**src/rtl/cache_tag_mr_pkg.sv**
```systemverilog
// Shared types and helpers for the tag-addressed must-read buffer.
// Entry geometry lives here so the entry sub-module and the top agree on widths.
package cache_tag_mr_pkg;

    localparam int ENTRY_DATA_W = 16;
    localparam int ENTRY_TAG_W  = 8;
    localparam int ENTRY_DEPTH  = 8;
    localparam int IDX_W        = $clog2(ENTRY_DEPTH);
    localparam int CNT_W        = $clog2(ENTRY_DEPTH + 1);

    typedef struct packed {
        logic                    pending;
        logic [ENTRY_TAG_W-1:0]  tag;
        logic [ENTRY_DATA_W-1:0] data;
    } entry_t;

    // Scan from the top down so the last assignment wins with the lowest free index.
    function automatic logic [IDX_W-1:0] lowest_free_idx(input logic [ENTRY_DEPTH-1:0] pending);
        lowest_free_idx = '0;
        for (int i = ENTRY_DEPTH - 1; i >= 0; i--) begin
            if (!pending[i]) lowest_free_idx = IDX_W'(i);
        end
    endfunction

endpackage

```
**src/rtl/cache_tag_mr_entry.sv**
```systemverilog
// One buffer slot: stores tag/data while pending and compares against the
// lookup tag and the incoming write tag.
module cache_tag_mr_entry
    import cache_tag_mr_pkg::*;
(
    input  logic                    clk,
    input  logic                    reset_n,
    input  logic                    wr_en,
    input  logic [ENTRY_TAG_W-1:0]  wr_tag,
    input  logic [ENTRY_DATA_W-1:0] wr_data,
    input  logic                    consume,
    input  logic [ENTRY_TAG_W-1:0]  rd_tag,
    output logic                    pending,
    output logic                    rd_match,
    output logic                    wr_match,
    output logic [ENTRY_DATA_W-1:0] data
);

    entry_t entry;

    // wr_en only targets free slots and consume only pending ones, so they never collide.
    always_ff @(posedge clk or negedge reset_n) begin
        if (!reset_n) begin
            entry <= '0;
        end else if (wr_en) begin
            entry.pending <= 1'b1;
            entry.tag     <= wr_tag;
            entry.data    <= wr_data;
        end else if (consume) begin
            entry.pending <= 1'b0;
        end
    end

    assign pending  = entry.pending;
    assign rd_match = entry.pending && (entry.tag == rd_tag);
    assign wr_match = entry.pending && (entry.tag == wr_tag);
    assign data     = entry.data;

endmodule

```
**src/rtl/cache_tag_mr_buffer.sv**
```systemverilog
// Tag-addressed must-read buffer: results are parked by tag and collected by a
// 1-cycle-latency lookup that either peeks or consumes the matching entry.
module cache_tag_mr_buffer
    import cache_tag_mr_pkg::*;
#(
    parameter int DATA_WIDTH = ENTRY_DATA_W,
    parameter int TAG_WIDTH  = ENTRY_TAG_W,
    parameter int DEPTH      = ENTRY_DEPTH
) (
    input  logic                       clk,
    input  logic                       reset_n,
    input  logic                       wr_valid_i,
    output logic                       wr_ready_o,
    input  logic [TAG_WIDTH-1:0]       wr_tag_i,
    input  logic [DATA_WIDTH-1:0]      wr_data_i,
    input  logic                       rd_valid_i,
    input  logic [TAG_WIDTH-1:0]       rd_tag_i,
    input  logic                       rd_consume_i,
    output logic                       rsp_valid_o,
    output logic                       rsp_hit_o,
    output logic [DATA_WIDTH-1:0]      rsp_data_o,
    output logic [$clog2(DEPTH+1)-1:0] count_o,
    output logic                       full_o,
    output logic                       empty_o
);

    localparam int CW = $clog2(DEPTH + 1);

    logic [DEPTH-1:0]                 pending;
    logic [DEPTH-1:0]                 rd_match;
    logic [DEPTH-1:0]                 wr_match;
    logic [DEPTH-1:0]                 wr_en;
    logic [DEPTH-1:0]                 consume;
    logic [DEPTH-1:0][DATA_WIDTH-1:0] data;
    logic [IDX_W-1:0]                 alloc_idx;
    logic                             wr_fire;
    logic                             hit;
    logic                             consume_hit;
    logic [DATA_WIDTH-1:0]            hit_data;
    logic [CW-1:0]                    count;

    // All decisions use pre-edge state: a slot freed this cycle is not reusable
    // until the next, and a tag written this cycle is not yet visible to lookups.
    assign full_o      = (count == CW'(DEPTH));
    assign empty_o     = (count == '0);
    assign count_o     = count;
    assign wr_ready_o  = !full_o && !(|wr_match);
    assign wr_fire     = wr_valid_i && wr_ready_o;
    assign alloc_idx   = lowest_free_idx(pending);
    assign hit         = |rd_match;
    assign consume_hit = rd_valid_i && rd_consume_i && hit;

    for (genvar i = 0; i < DEPTH; i++) begin : g_entry
        assign wr_en[i]   = wr_fire && (alloc_idx == IDX_W'(i));
        assign consume[i] = rd_valid_i && rd_consume_i && rd_match[i];

        cache_tag_mr_entry u_entry (
            .clk      (clk),
            .reset_n  (reset_n),
            .wr_en    (wr_en[i]),
            .wr_tag   (wr_tag_i),
            .wr_data  (wr_data_i),
            .consume  (consume[i]),
            .rd_tag   (rd_tag_i),
            .pending  (pending[i]),
            .rd_match (rd_match[i]),
            .wr_match (wr_match[i]),
            .data     (data[i])
        );
    end

    // Tags are unique among pending entries, so an OR of masked data is the mux.
    always_comb begin
        hit_data = '0;
        for (int i = 0; i < DEPTH; i++) begin
            if (rd_match[i]) hit_data = hit_data | data[i];
        end
    end

    always_ff @(posedge clk or negedge reset_n) begin
        if (!reset_n) begin
            count <= '0;
        end else if (wr_fire && !consume_hit) begin
            count <= count + CW'(1);
        end else if (!wr_fire && consume_hit) begin
            count <= count - CW'(1);
        end
    end

    always_ff @(posedge clk or negedge reset_n) begin
        if (!reset_n) begin
            rsp_valid_o <= 1'b0;
            rsp_hit_o   <= 1'b0;
            rsp_data_o  <= '0;
        end else begin
            rsp_valid_o <= rd_valid_i;
            rsp_hit_o   <= rd_valid_i && hit;
            rsp_data_o  <= (rd_valid_i && hit) ? hit_data : '0;
        end
    end

endmodule
```
**config.mk**
```make
export PLATFORM = ihp-sg13g2
export DESIGN_NAME = cache_tag_mr_buffer
export DESIGN_NICKNAME = d
export VERILOG_FILES = /design/src/rtl/cache_tag_mr_pkg.sv /design/src/rtl/cache_tag_mr_entry.sv /design/src/rtl/cache_tag_mr_buffer.sv
export SDC_FILE = /design/constraint.sdc
export NUM_CORES = 1
export LEC_CHECK = 0
export ABC_AREA = 1
export BUFFER_PORTS_ARGS = -buffer_cell sg13g2_buf_2
export CAP_MARGIN = 20
export CORE_MARGIN = 22
export CORE_UTILIZATION = 55
export DETAILED_ROUTE_END_ITERATION = 8
export GPL_ROUTABILITY_DRIVEN = 0
export PLACE_DENSITY = 0.76
export RECOVER_POWER = 25
export SLEW_MARGIN = 5
export SYNTH_ARGS = -nofsm -noshare
export SYNTH_HDL_FRONTEND = slang
export SYNTH_SLANG_ARGS = --single-unit
```
**constraint.sdc**
```tcl
create_clock -name clk -period 1.92 [get_ports clk]
set_input_delay 0.384 -clock clk [delete_from_list [all_inputs] [get_ports clk]]
set_output_delay 0.384 -clock clk [all_outputs]
set_load 0.005 [all_outputs]
```
### Yosys cells after proc, flatten, opt, wreduce, memory -nomap -nowiden

Cells that the tools add are included.

| word-level totals | value |
|---|---|
| flip-flop bits (word level) | 222 |
| input bits | 37 |
| word-level logic and storage cells | 152 |

| operators by class | value |
|---|---|
| add/subtract/negate cells | 2 |
| eq/ne operators | 24 |
| muxes and demuxes | 35 |
| bitwise gates (word level) | 7 |
| reduce and logical (&&, ||, !) cells | 56 |

Operator list:

| operator | number |
|---|---|
| 2-to-1 mux 16 bit | 9 |
| == test 8 bit | 16 |
| OR 16 bit | 7 |
| logical AND 1 bit | 39 |
| 2-to-1 mux 3 bit | 8 |
| nonzero test 2 bit | 9 |
| 2-to-1 mux 1 bit | 16 |
| OR reduction 8 bit | 2 |
| == test 3 bit (second input constant) | 4 |
| 2-to-1 mux 4 bit | 2 |
| == test 3 x 2 -> 1 bit (second input constant) | 2 |
| adder 4 x 1 -> 4 bit (second input constant) | 1 |
| == test 4 bit (second input constant) | 1 |
| zero test 1 bit | 4 |
| zero test 4 bit | 1 |
| subtractor 4 x 1 -> 4 bit (second input constant) | 1 |
| == test 3 x 1 -> 1 bit (second input constant) | 1 |
| zero test 3 bit | 1 |

### Depth between registers and ports, before layout

Gate-level depths: netlist (run 1).

| depth | value |
|---|---|
| depth in word-level cells | 18 |
| depth in mapped cells | 18 |
| gate-level depth less buffers | 15 |

### Cells and area by module

Synthesis (run 1) repeated with hierarchy kept, for this count alone.

| second synthesis, totals | value |
|---|---|
| cells, all modules | 1265 |
| area total of the unflattened synthesis | 22362.5 µm² |

Modules (own cells, without submodules):

| module | times used | cells an instance | area an instance (µm²) |
|---|---|---|---|
| cache_tag_mr_entry | 8 | 122 | 2375.0 |
| cache_tag_mr_buffer | 1 | 289 | 3362.1 |

### Worst setup path after synthesis (run 1)

OpenSTA, ideal clock, no wires.

| path | value |
|---|---|
| path kind | input to register |
| start point | in wr_tag_i[5] |
| end point | reg g_entry[3].u_entry.data[10] (netlist name) |
| library setup time | 0.127 ns |
| arrival | 1.469 ns |
| data required time | 1.793 ns |
| slack | 0.324 ns |
| cell stages on the path | 17 |
| path buffers | 5 |
| path through | buf_8 inv_4 buf_8 nor2_2 a21oi_1 nand2_1 nor2_1 nand2_2 nand2_2 nor2b_2 nand4_1 buf_4 nor3_2 nand2_2 buf_4 buf_8 o21ai_1 |

| on the way | value |
|---|---|
| cells in the longest elaborated chain, start to end | 7 |
| elaborated cells on any way between the ends | 21 |
| classes of those cells | 8 x eq/ne; 13 x reduce/logical |

RTL lines:

| element | line | text |
|---|---|---|
| start, declared | cache_tag_mr_buffer.sv:14 | `input logic [TAG_WIDTH-1:0] wr_tag_i,` |
| == test 8 bit | cache_tag_mr_entry.sv:36 | `assign wr_match = entry.pending && (entry.tag == wr_tag);` |
| logical AND 1 bit | cache_tag_mr_entry.sv:36 |  |
| OR reduction 8 bit (*) | cache_tag_mr_buffer.sv:47 | `assign wr_ready_o = !full_o && !(\|wr_match);` |
| zero test 1 bit (*) | cache_tag_mr_buffer.sv:47 |  |
| logical AND 1 bit (*) | cache_tag_mr_buffer.sv:47 |  |
| logical AND 1 bit (*) | cache_tag_mr_buffer.sv:48 | `assign wr_fire = wr_valid_i && wr_ready_o;` |
| logical AND 1 bit (*) | cache_tag_mr_buffer.sv:54 | `assign wr_en[i] = wr_fire && (alloc_idx == IDX_W'(i));` |

Mark *: on every way between the ends. The rest lies on a longest branch, timed or not.
A chain may end at the register's enable or synchronous reset.

### Final worst setup path (run 1)

| path | value |
|---|---|
| start point | in wr_tag_i[3] |
| end point | out wr_ready_o |

| on the way | value |
|---|---|
| cells in the longest elaborated chain, start to end | 5 |
| elaborated cells on any way between the ends | 19 |
| classes of those cells | 8 x eq/ne; 11 x reduce/logical |

RTL lines:

| element | line | text |
|---|---|---|
| == test 8 bit | cache_tag_mr_entry.sv:36 |  |
| logical AND 1 bit | cache_tag_mr_entry.sv:36 |  |
| OR reduction 8 bit (*) | cache_tag_mr_buffer.sv:47 |  |
| zero test 1 bit (*) | cache_tag_mr_buffer.sv:47 |  |
| logical AND 1 bit (*) | cache_tag_mr_buffer.sv:47 |  |
| end, declared | cache_tag_mr_buffer.sv:13 | `output logic wr_ready_o,` |

Marks and branches as above.

==> results of run 1 <==
[path summary, 6_finish.rpt]
check / from / endpoint / slack, ns / cells past startpoint
worst max-delay path: wr_tag_i[3] / wr_ready_o / 0.23 / 10
worst min-delay path: rd_valid_i / rsp_valid_o / 0.19 / 1
worst max register to register: g_entry[0].u_entry.entry[20] / g_entry[6].u_entry.data[2] / 0.27 / 16
worst min register to register: g_entry[3].u_entry.data[5] / g_entry[3].u_entry.data[5] / 0.29 / 2
max in group asynchronous: reset_n / g_entry[0].u_entry.data[2] / 0.60 / 5
min in group asynchronous: reset_n / g_entry[1].u_entry.data[9] / 0.49 / 2
[cells in the final DEF (no fill, tap or decap), types with 4 or more instances in the layout]
master	n
nand2_1	307
dfrbpq_1	222
o21ai_1	220
buf_1	86
buf_2	83
inv_1	73
a22oi_1	72
buf_8	59
nor2_1	54
xnor2_1	45
nand3_1	30
buf_16	29
xor2_1	21
nand4_1	21
a21oi_1	20
and2_1	17
nor3_1	13
nor2b_1	11
inv_4	10
nand2_2	10
buf_4	8
nand2b_1	6
nor2_2	4
[cells by family after synthesis]
family	count (synthesis)	share of synthesized area, %
AO/OA/AOI/OAI	315	14.8
AND/OR/NAND/NOR	478	18.6
buffers and inverters	161	7.99
flip-flops	222	53.8
XOR/XNOR	66	4.74
[registers in the layout, indices dropped and copies added, names as in the netlist]
name / flops
g_entry.u_entry.entry: 64
rsp_data_o: 16
g_entry.u_entry.data: 128
rsp_valid_o: 1
rsp_hit_o: 1
g_entry.u_entry.pending: 8
count_o: 4
[final cells by class]
type / instances / area, um2 / share of cell area, %
sequential: 222 / 10900 / 46.6
multi-input combinational: 859 / 7720 / 33.1
timing repair buffer: 232 / 2810 / 12.1
clock buffer: 33 / 1390 / 5.95
inverter: 85 / 532 / 2.28
clock inverter: 1 / 7.26 / 0.0311
[stage by stage]
step / instance area [um2] / util [%] / hold slack (ns)
global route: 23300 / 64.5 / 0.163
detailed placement: 22000 / 60.7 / 0.280
floorplan: 20200 / - / 0.268
CTS: 23400 / 64.6 / 0.163
global placement: 22000 / 60.7 / 0.276
finish: 23300 / 64.5 / 0.195
[power by group]
| part | internal [uW] | switching (uW) | total, uW |
|---|---|---|---|
| Clock | 2300 | 1300 | 3600 |
| Combinational | 2180 | 2480 | 4660 |
| Sequential | 8980 | 995 | 9970 |
| Total | 13500 | 4770 | 18200 |
[worst register-to-register path, delay by kind of cell (launching register included)]
| kind | cells | stage delay (ns) |
|---|---|---|
| DFF | 1 | 0.21 |
| AOI/OAI and AO/OA | 2 | 0.11 |
| and+or+nand+nor | 10 | 0.78 |
| buffers and inverters | 4 | 0.42 |
[per-layer routing]
metal | track usage (%) | vias up
Metal2 | 23.4 | 4387
Metal1 | - | 4696
Metal5 | 0 | -
Metal3 | 17.9 | 232
Metal4 | 0.0159 | 2
==> key figures, run 1 <==
Setup path
  • CP peak stage delay: 0.17 ns
  • Crit path max-delay family: simple AND/OR/NAND/NOR gates
  • Critical path data arrival time: 1.31 ns
  • Slowest cell on crit path: nand3_1
  • Maximum fanout along the worst path: 6
  • WP buf/inv: 4
  • CP most frequent cell: buf_2
  • CP Cell Sequence: buf_2, buf_2, xor2_1, nor2_1, nand3_1, nand2_2, nor2b_2, nand3_1, inv_1, buf_2
  • Setup CP Type: input pin to output port
  • CP Capture Type: output port
  • Startpoint Class: input pin
  • CP required: 1.54 ns

Die
  • TAP cells: 0
  • Core Box Area: 36200 um2
  • Die span in x: 236 um
  • Die area: 55600 um2
  • Die H: 236 um
  • FP Rows: 50
  • Num ports: 62
  • Initial Utilization: 55.8%

GRT
  • Vias in the first global route: 9590
  • Overall routing resource usage: 10.2%
  • Antenna violations before repair: 0
  • Largest net degree at the start of global routing: 9
  • First-pass GRT wire length: 66.2 mm
  • Gr ovfl total: 0

Placed design
  • Post-place setup slack: -0.0325 ns
  • Inst Count DP: 1398
  • Dpl hpwl: 32.3 mm
  • IO Port Bufs: 61

Clock network
  • Clk sinks: 222
  • Root Driver: buf_8
  • Cts bufs inserted: 33
  • CTS-repair resized insts: 0
  • Post-CTS setup buffer count: 0
  • Hold buffers post-CTS: 0
  • H-tree levels: 2
  • Clock buffer depth: 3
  • Clock-pin slew on the worst setup and hold paths: 0.03 ns
  • CTS tree: built
  • Worst skew pair latency: 0.31 ns

Logic synthesis
  • Area share of the largest cell type after synthesis: 53.8%
  • Area leader, netlist: dfrbpq_1
  • Synthesized area per cell: 16.3 um2
  • Sequential share of the synthesized area: 53.8%
  • Post-synthesis cell type count: 29
  • Most frequent cells after synthesis: 307 x nand2_1, 222 x dfrbpq_1, 220 x o21ai_1
  • Most common cell in the netlist: nand2_1
  • Synth area leaders: dfrbpq_1 54%, nand2_1 11%, o21ai_1 9.9%
  • Cells after synthesis: 1242
  • Dominant synthesized flop cell: dfrbpq_1
  • Yosys warns: 1
  • Mapped Area: 20200 um2
  • Syn nets: 1279
  • Yosys reg bits: 222

STA
  • Final setup margin: 0.227 ns
  • Fmax: 591 MHz
  • Max-fanout violation count: 0
  • RSZ-0062 raised after global routing: no
  • Worst-Margin Slew: 0.259 ns
  • Fin. Hold Viols: 0
  • Fin crit share: 88.2%
  • Fin crit period: 1.69 ns
  • Worst Skew: 0.0130 ns
  • Slew headroom: 89.7%
  • Setup TNS: 0 ns
  • Max-slew violations: 0
  • Final setup fails: 0

Detailed routing
  • DRT Pass-1 Iters: 5
  • WL final: 42.7 mm
  • Metal4 Wirelength: 1.34 mm
  • Final ANT Viol Nets: 0
  • Detail Route Metal3 WL: 21.0 mm
  • Drt first-iter violations: 473
  • DRC Markers: 0
  • Max Used Layer: Metal5
  • Via Count: 9317
  • Avg WL per Cell: 29.8 um
  • Metal2 wire length: 20.4 mm
  • Vias per inst: 6.51

Power
  • Peak supply drop: 0.0223 V
  • P_leak: 0.971 uW
  • Cell area power density: 781 nW/um2
  • Total power: 18200 uW

Finish
  • Non-Filler Instances: 1432
  • Layout Nets: 1470
  • Layout cell share with drive strength beyond 1: 14.7%
  • N_diodes: 0
  • Area Overhead vs Synth: 15.5%
  • FILL cells: 1792

Run
  • Max cap viols: 0

Status
  • Status: finished, final reports clean

Hold path
  • Worst hold path class: input pin to flop
Note: power is estimated with default switching activity, not from simulation.
==> run 2, diff against run 1 <==
--- a/config.mk
+++ b/config.mk
@@ -5,7 +5,6 @@
 export SDC_FILE = /design/constraint.sdc
 export NUM_CORES = 1
 export LEC_CHECK = 0
-export ABC_AREA = 1
 export BUFFER_PORTS_ARGS = -buffer_cell sg13g2_buf_2
 export CAP_MARGIN = 20
 export CORE_MARGIN = 22
@@ -13,7 +12,7 @@
 export DETAILED_ROUTE_END_ITERATION = 8
 export GPL_ROUTABILITY_DRIVEN = 0
 export PLACE_DENSITY = 0.76
-export RECOVER_POWER = 25
+export RECOVER_POWER = 100
 export SLEW_MARGIN = 5
 export SYNTH_ARGS = -nofsm -noshare
 export SYNTH_HDL_FRONTEND = slang
==> key figures, run 2 <==
Status
  • Status: finished, final reports clean

Logic synthesis
  • Area leader, netlist: dfrbpq_1
  • Yosys warns: 1 (unchanged)
  • Syn nets: 903 (-29%)
  • Most common cell in the netlist: dfrbpq_1
  • Area share of the largest cell type after synthesis: 53.7% (-0.12 points)
  • Yosys reg bits: 222 (unchanged)
  • Mapped Area: 20300 um2 (+0.22%)
  • Most frequent cells after synthesis: 222 x dfrbpq_1, 192 x mux2_1, 79 x xor2_1
  • Cells after synthesis: 866 (-30%)
  • Synth area leaders: dfrbpq_1 54%, mux2_1 17%, xor2_1 5.7%
  • Synthesized area per cell: 23.4 um2 (+44%)
  • Sequential share of the synthesized area: 53.7% (-0.12 points)
  • Dominant synthesized flop cell: dfrbpq_1
  • Post-synthesis cell type count: 33 (+14%)

GRT
  • First-pass GRT wire length: 57.5 mm (-13%)
  • Largest net degree at the start of global routing: 9 (unchanged)
  • Gr ovfl total: 0 (unchanged)
  • Vias in the first global route: 7838 (-18%)
  • Overall routing resource usage: 9.03% (-1.2 points)
  • Antenna violations before repair: 0 (unchanged)

Finish
  • Layout cell share with drive strength beyond 1: 14.1% (-0.66 points)
  • Most frequent cells in the layout: 222 x dfrbpq_1, 192 x mux2_1, 125 x buf_1, 79 x xor2_1, 67 x a22oi_1
  • Largest register FFs: 128 (unchanged)
  • Layout Utilization: 61.6% (-2.9 points)
  • N_diodes: 0 (unchanged)
  • Most common cell after layout, fill and taps aside: dfrbpq_1
  • Largest Register: g_entry.u_entry.data
  • Layout Nets: 1075 (-27%)
  • Area Overhead vs Synth: 10.1%
  • Top Registers: g_entry.u_entry.data x128, g_entry.u_entry.entry x64, rsp_data_o x16

Clock network
  • Clock-pin slew on the worst setup and hold paths: 0.03 ns (about the same)
  • H-tree levels: 2 (unchanged)
  • Worst skew pair latency: 0.30 ns (about the same)
  • Clk sinks: 222 (unchanged)
  • Clock buffer depth: 3 (unchanged)
  • CTS tree: built
  • Root Driver: buf_8
  • Hold buffers post-CTS: 0 (unchanged)
  • Cts bufs inserted: 33 (unchanged)

Setup path
  • Maximum fanout along the worst path: 8 (+2)
  • CP Capture Type: flop
  • Setup CP Type: input pin to flop
  • CP required: 2.10 ns (+0.56 ns)
  • Startpoint Class: input pin
  • Critical path data arrival time: 2.04 ns (+0.73 ns)

Detailed routing
  • Final ANT Viol Nets: 0 (unchanged)
  • Avg WL per Cell: 36.6 um (+23%)
  • WL final: 38.0 mm (-11%)
  • Vias per inst: 6.92 (+6.3%)
  • Via Count: 7173 (-23%)
  • DRT Pass-1 Iters: 4 (-1)
  • Drt first-iter violations: 368 (-22%)
  • DRC Markers: 0 (unchanged)

Die
  • Die H: 236 um (about the same)
  • TAP cells: 0 (unchanged)
  • Core Box Area: 36200 um2 (unchanged)
  • Die span in x: 236 um (about the same)
  • Die area: 55700 um2 (+0.17%)
  • Num ports: 62 (unchanged)
  • Initial Utilization: 56.0% (+0.12 points)
  • FP Rows: 50 (unchanged)

STA
  • RSZ-0062 raised after global routing: no
  • Worst Skew: 0.00747 ns (-0.00552 ns)
  • Fin. Hold Viols: 0 (unchanged)
  • Worst-Margin Slew: 0.338 ns (+0.0793 ns)
  • Slew headroom: 86.5% (-3.2 points)
  • Fin crit period: 1.86 ns (+0.165 ns)
  • Max-fanout violation count: 0 (unchanged)
  • Fmax: 538 MHz (-8.9%)
  • Max-slew violations: 0 (unchanged)
  • Hold WS: 0.302 ns (+0.107 ns)
  • Final setup fails: 0 (unchanged)
  • Fin crit share: 96.7% (+8.6 points)

Power
  • Combinational power share: 25.0% (-0.5 points)
  • Internal power: 14400 uW (+6.8%)
  • Seq pwr share: 55.6% (+0.9 points)
  • P_sw: 4090 uW (-14%)
  • Sw Share: 22.2% (-4.0 points)
  • Clk network pwr share: 19.4% (-0.4 points)
  • Cell area power density: 828 nW/um2 (+6.0%)
  • Peak supply drop: 0.0119 V (-47%)
  • P_leak: 1.04 uW (+7.0%)

Run
  • Max cap viols: 0 (unchanged)

Hold path
  • Worst hold path class: flop to flop

Placed design
  • IO Port Bufs: 61 (unchanged)
  • Dpl hpwl: 28.6 mm (-12%)
## run 2: logic make-up after synthesis
family | Yosys count | share of synthesized area [%]
AO/OA/AOI/OAI | 78 | 4.22
XOR/XNOR | 132 | 9.46
buffers and inverters | 93 | 8.05
flip-flops | 222 | 53.7
multiplexers | 192 | 17.2
AND/OR/NAND/NOR | 149 | 7.37
## run 2: worst max-delay path, cell delays in order
cell,delay (ns)
buf_2,0.13
buf_8,0.12
xor2_1,0.15
nor4_1,0.08
nand4_1,0.06
nand4_1,0.14
or4_1,0.26
buf_4,0.11
nor4_2,0.16
buf_8,0.14
buf_4,0.12
mux2_1,0.17
## run 2: worst paths after layout
| path | slack, ns | depth (start not counted) | end | from |
|---|---|---|---|---|
| setup / recovery | 0.06 | 12 | g_entry[3].u_entry.entry[20] | wr_tag_i[6] |
| hold / removal | 0.30 | 1 | count_o[2] | count_o[2] |
| setup reg to reg | 0.09 | 11 | g_entry[3].u_entry.entry[20] | g_entry[5].u_entry.entry[17] |
| hold reg to reg | 0.30 | 1 | count_o[2] | count_o[2] |
| max in group asynchronous | 0.78 | 4 | g_entry[4].u_entry.data[8] | reset_n |
| min in group asynchronous | 0.31 | 1 | rsp_data_o[10] | reset_n |
## run 2: cell type report
cell class / instances / area, um2
clock buffer: 33 / 1390
sequential: 222 / 10900
inverter: 7 / 38.1
clock inverter: 1 / 7.26
fill: 1736 / 13900
timing repair buffer: 223 / 2240
multi-input combinational: 551 / 7750
## run 2: power groups by stage
| stage | sequential, uW | clock [uW] | combinational (uW) |
|---|---|---|---|
| finish | 10300 | 3590 | 4610 |
| global route | 10400 | 3760 | 4950 |
| CTS | 10300 | 3590 | 4830 |
| detailed placement | 10300 | 0 | 4790 |
| global placement | 10200 | 0 | 4700 |
| floorplan | 9910 | 0 | 3890 |
## run 2: per-layer routing
layer | wire (um) | track usage (%) | up-vias
Metal5 | 0 | 0 | -
Metal4 | 965 | 0.278 | 0
Metal3 | 18200 | 15.5 | 126
Metal2 | 18800 | 20.9 | 3471
Metal1 | - | - | 3576
## run 2: per-stage QoR
step	setup TNS (ns)	instances	cell area (um2)	setup slack, ns	total power (uW)
after floorplan	0	866	20300	0.168	13800
after global routing	0	1037	22300	0.00879	19100
after detailed placement	-38.50	1002	21200	-0.298	15100
after global placement	-32.90	1002	21200	-0.276	14900
final	0	1037	22300	0.0628	18500
after CTS	0	1036	22600	0.0152	18700
## run 2: repair_timing
action                     in CTS  in global routing
setup buffers                   0                  1
setup endpoints to repair       0                 41
resized for setup               0                  2
==> run 3, diff against run 2 <==
==> constraint.sdc (replaced) <==
create_clock -name clk -period 2 [get_ports clk]
set_input_delay 0.4 -clock clk [delete_from_list [all_inputs] [get_ports clk]]
set_output_delay 0.4 -clock clk [all_outputs]
set_load 0.005 [all_outputs]
==> key figures, run 3 (same netlist as run 2, synthesis figures left out) <==
Detailed routing
  • DRT Pass-1 Iters: 4 (unchanged)
  • Via Count: 7226 (+0.74%)
  • Metal2 wire length: 19.0 mm (+0.76%)
  • DRC Markers: 0 (unchanged)
  • Avg WL per Cell: 36.6 um (about the same)
  • Vias per inst: 6.99 (+1.0%)
  • Metal4 Wirelength: 787 um (-18%)
  • Drt first-iter violations: 351 (-4.6%)
  • Detail Route Metal3 WL: 18.1 mm (-0.53%)
  • WL final: 37.9 mm (-0.20%)
  • Final ANT Viol Nets: 0 (unchanged)

STA
  • Fin. Hold Viols: 0 (unchanged)
  • Slew headroom: 85.0% (-1.5 points)
  • Final setup margin: 0.0770 ns (+0.0142 ns)
  • Worst Skew: 0.0125 ns (+0.00506 ns)
  • Fin crit period: 1.92 ns
  • Final setup fails: 0 (unchanged)
  • Setup TNS: 0 ns (unchanged)
  • RSZ-0062 raised after global routing: no
  • Fmax: 520 MHz
  • Max-fanout violation count: 0 (unchanged)
  • Max-slew violations: 0 (unchanged)
  • Fin crit share: 96.2%
  • Hold WS: 0.312 ns (+0.0100 ns)
  • Worst-Margin Slew: 0.375 ns (+0.0367 ns)

Setup path
  • Crit path max-delay family: simple AND/OR/NAND/NOR gates
  • CP required: 2.18 ns (+0.08 ns)
  • Setup CP Type: input pin to flop
  • CP Capture Type: flop
  • Maximum fanout along the worst path: 7 (-1)
  • Critical path data arrival time: 2.11 ns (+0.07 ns)
  • WP buf/inv: 4 (-1)
  • Startpoint Class: input pin
  • CP Cell Sequence: buf_2, buf_8, xor2_1, nor4_1, nand4_1, nand4_1, or4_1, nor3_1, buf_4, buf_2, mux2_1
  • Slowest cell on crit path: or4_1
  • CP peak stage delay: 0.29 ns (+0.03 ns)

Finish
  • Register area: 10900 um2 (unchanged)
  • Layout Nets: 1072 (-0.28%)
  • Top Registers: g_entry.u_entry.data x128, g_entry.u_entry.entry x64, rsp_data_o x16
  • Most common cell after layout, fill and taps aside: dfrbpq_1
  • Largest Register: g_entry.u_entry.data
  • Layout cell share with drive strength beyond 1: 13.3% (-0.73 points)
  • Largest register FFs: 128 (unchanged)
  • Area Overhead vs Synth: 10.1% (about the same)
  • FILL cells: 1726 (-0.58%)
  • Most frequent cells in the layout: 222 x dfrbpq_1, 192 x mux2_1, 126 x buf_1, 79 x xor2_1, 67 x a22oi_1
  • N_diodes: 0 (unchanged)
  • Area taken by multi-input logic gates: 7710 um2 (-0.47%)
  • Layout Utilization: 61.6% (about the same)
  • Finished Cell Area: 22300 um2 (about the same)

Die
  • FP Rows: 50 (unchanged)
  • Die H: 236 um (unchanged)
  • Core Box Area: 36200 um2 (unchanged)
  • TAP cells: 0 (unchanged)
  • Die area: 55700 um2 (unchanged)
  • Num ports: 62 (unchanged)
  • Initial Utilization: 56.0% (unchanged)
  • Die span in x: 236 um (unchanged)

Clock network
  • H-tree levels: 2 (unchanged)
  • Post-CTS setup buffer count: 0 (unchanged)
  • Clock buffer depth: 3 (unchanged)
  • Worst skew pair latency: 0.30 ns (about the same)
  • Root Driver: buf_8
  • Clk sinks: 222 (unchanged)
  • CTS tree: built
  • CTS-repair resized insts: 0 (unchanged)
  • Cts bufs inserted: 33 (unchanged)
  • Hold buffers post-CTS: 0 (unchanged)
  • Clock-pin slew on the worst setup and hold paths: 0.03 ns (about the same)

GRT
  • Vias in the first global route: 7838 (unchanged)
  • Gr ovfl total: 0 (unchanged)
  • Largest net degree at the start of global routing: 9 (unchanged)
  • First-pass GRT wire length: 57.6 mm (+0.16%)
  • Antenna violations before repair: 0 (unchanged)
  • Overall routing resource usage: 9.04% (about the same)

Hold path
  • Worst hold path class: flop to flop

Placed design
  • Placement-stage cell area: 21100 um2 (-0.32%)
  • Dpl hpwl: 28.2 mm (-1.3%)
  • Post-place setup slack: -0.185 ns (+0.113 ns)
  • IO Port Bufs: 61 (unchanged)

Power
  • Peak supply drop: 0.00854 V (-28%)
  • P_leak: 1.04 uW (+0.51%)
  • Cell area power density: 795 nW/um2 (-4.0%)

Run
  • Max cap viols: 0 (unchanged)

Status
  • Status: finished, final reports clean
run 3: final timing paths:
path / start / to / slack (ns) / cells after the start
min in group asynchronous: reset_n / g_entry[4].u_entry.data[9] / 0.62 / 2
max in group asynchronous: reset_n / g_entry[3].u_entry.entry[21] / 0.78 / 4
max reg2reg: g_entry[6].u_entry.entry[22] / g_entry[2].u_entry.data[13] / 0.16 / 9
min reg2reg: count_o[3] / count_o[3] / 0.31 / 1
max: wr_tag_i[6] / g_entry[2].u_entry.data[13] / 0.08 / 11
min: count_o[3] / count_o[3] / 0.31 / 1
run 3: area by class of cell:
class / count / area share (%)
inverter: 7 / 0.171
timing repair buffer: 220 / 10.2
sequential: 222 / 48.7
multi-input combinational: 551 / 34.6
clock inverter: 1 / 0.0325
clock buffer: 33 / 6.22
run 3: layer usage:
metal / GRT usage (%) / vias up / share of wire (%)
Metal1: - / 3577 / -
Metal2: 21.0 / 3481 / 50
Metal3: 15.4 / 148 / 48
Metal4: 0.350 / 20 / 2.1
Metal5: 0 / - / 0.14
run 3: through the flow:
step,instances,power [uW]
2_1_floorplan,866,13200
3_3_place_gp,1000,14300
3_5_place_dp,1000,14400
4_1_cts,1034,17900
5_1_grt,1034,18400
6_report,1034,17700
run 3: power by group:
group / internal [uW] / switching (uW)
Combinational: 2750 / 1680
Sequential: 8850 / 990
Clock: 2210 / 1240
Total: 13800 / 3920
run 3: worst register-to-register path, stage by stage, from the launching register on:
cell      delay [ns]
dfrbpq_1        0.21
xor2_1          0.19
nor4_1          0.09
nand4_1         0.07
nand4_1         0.13
or4_1           0.29
nor3_1          0.23
buf_4           0.19
buf_2           0.13
mux2_1          0.18
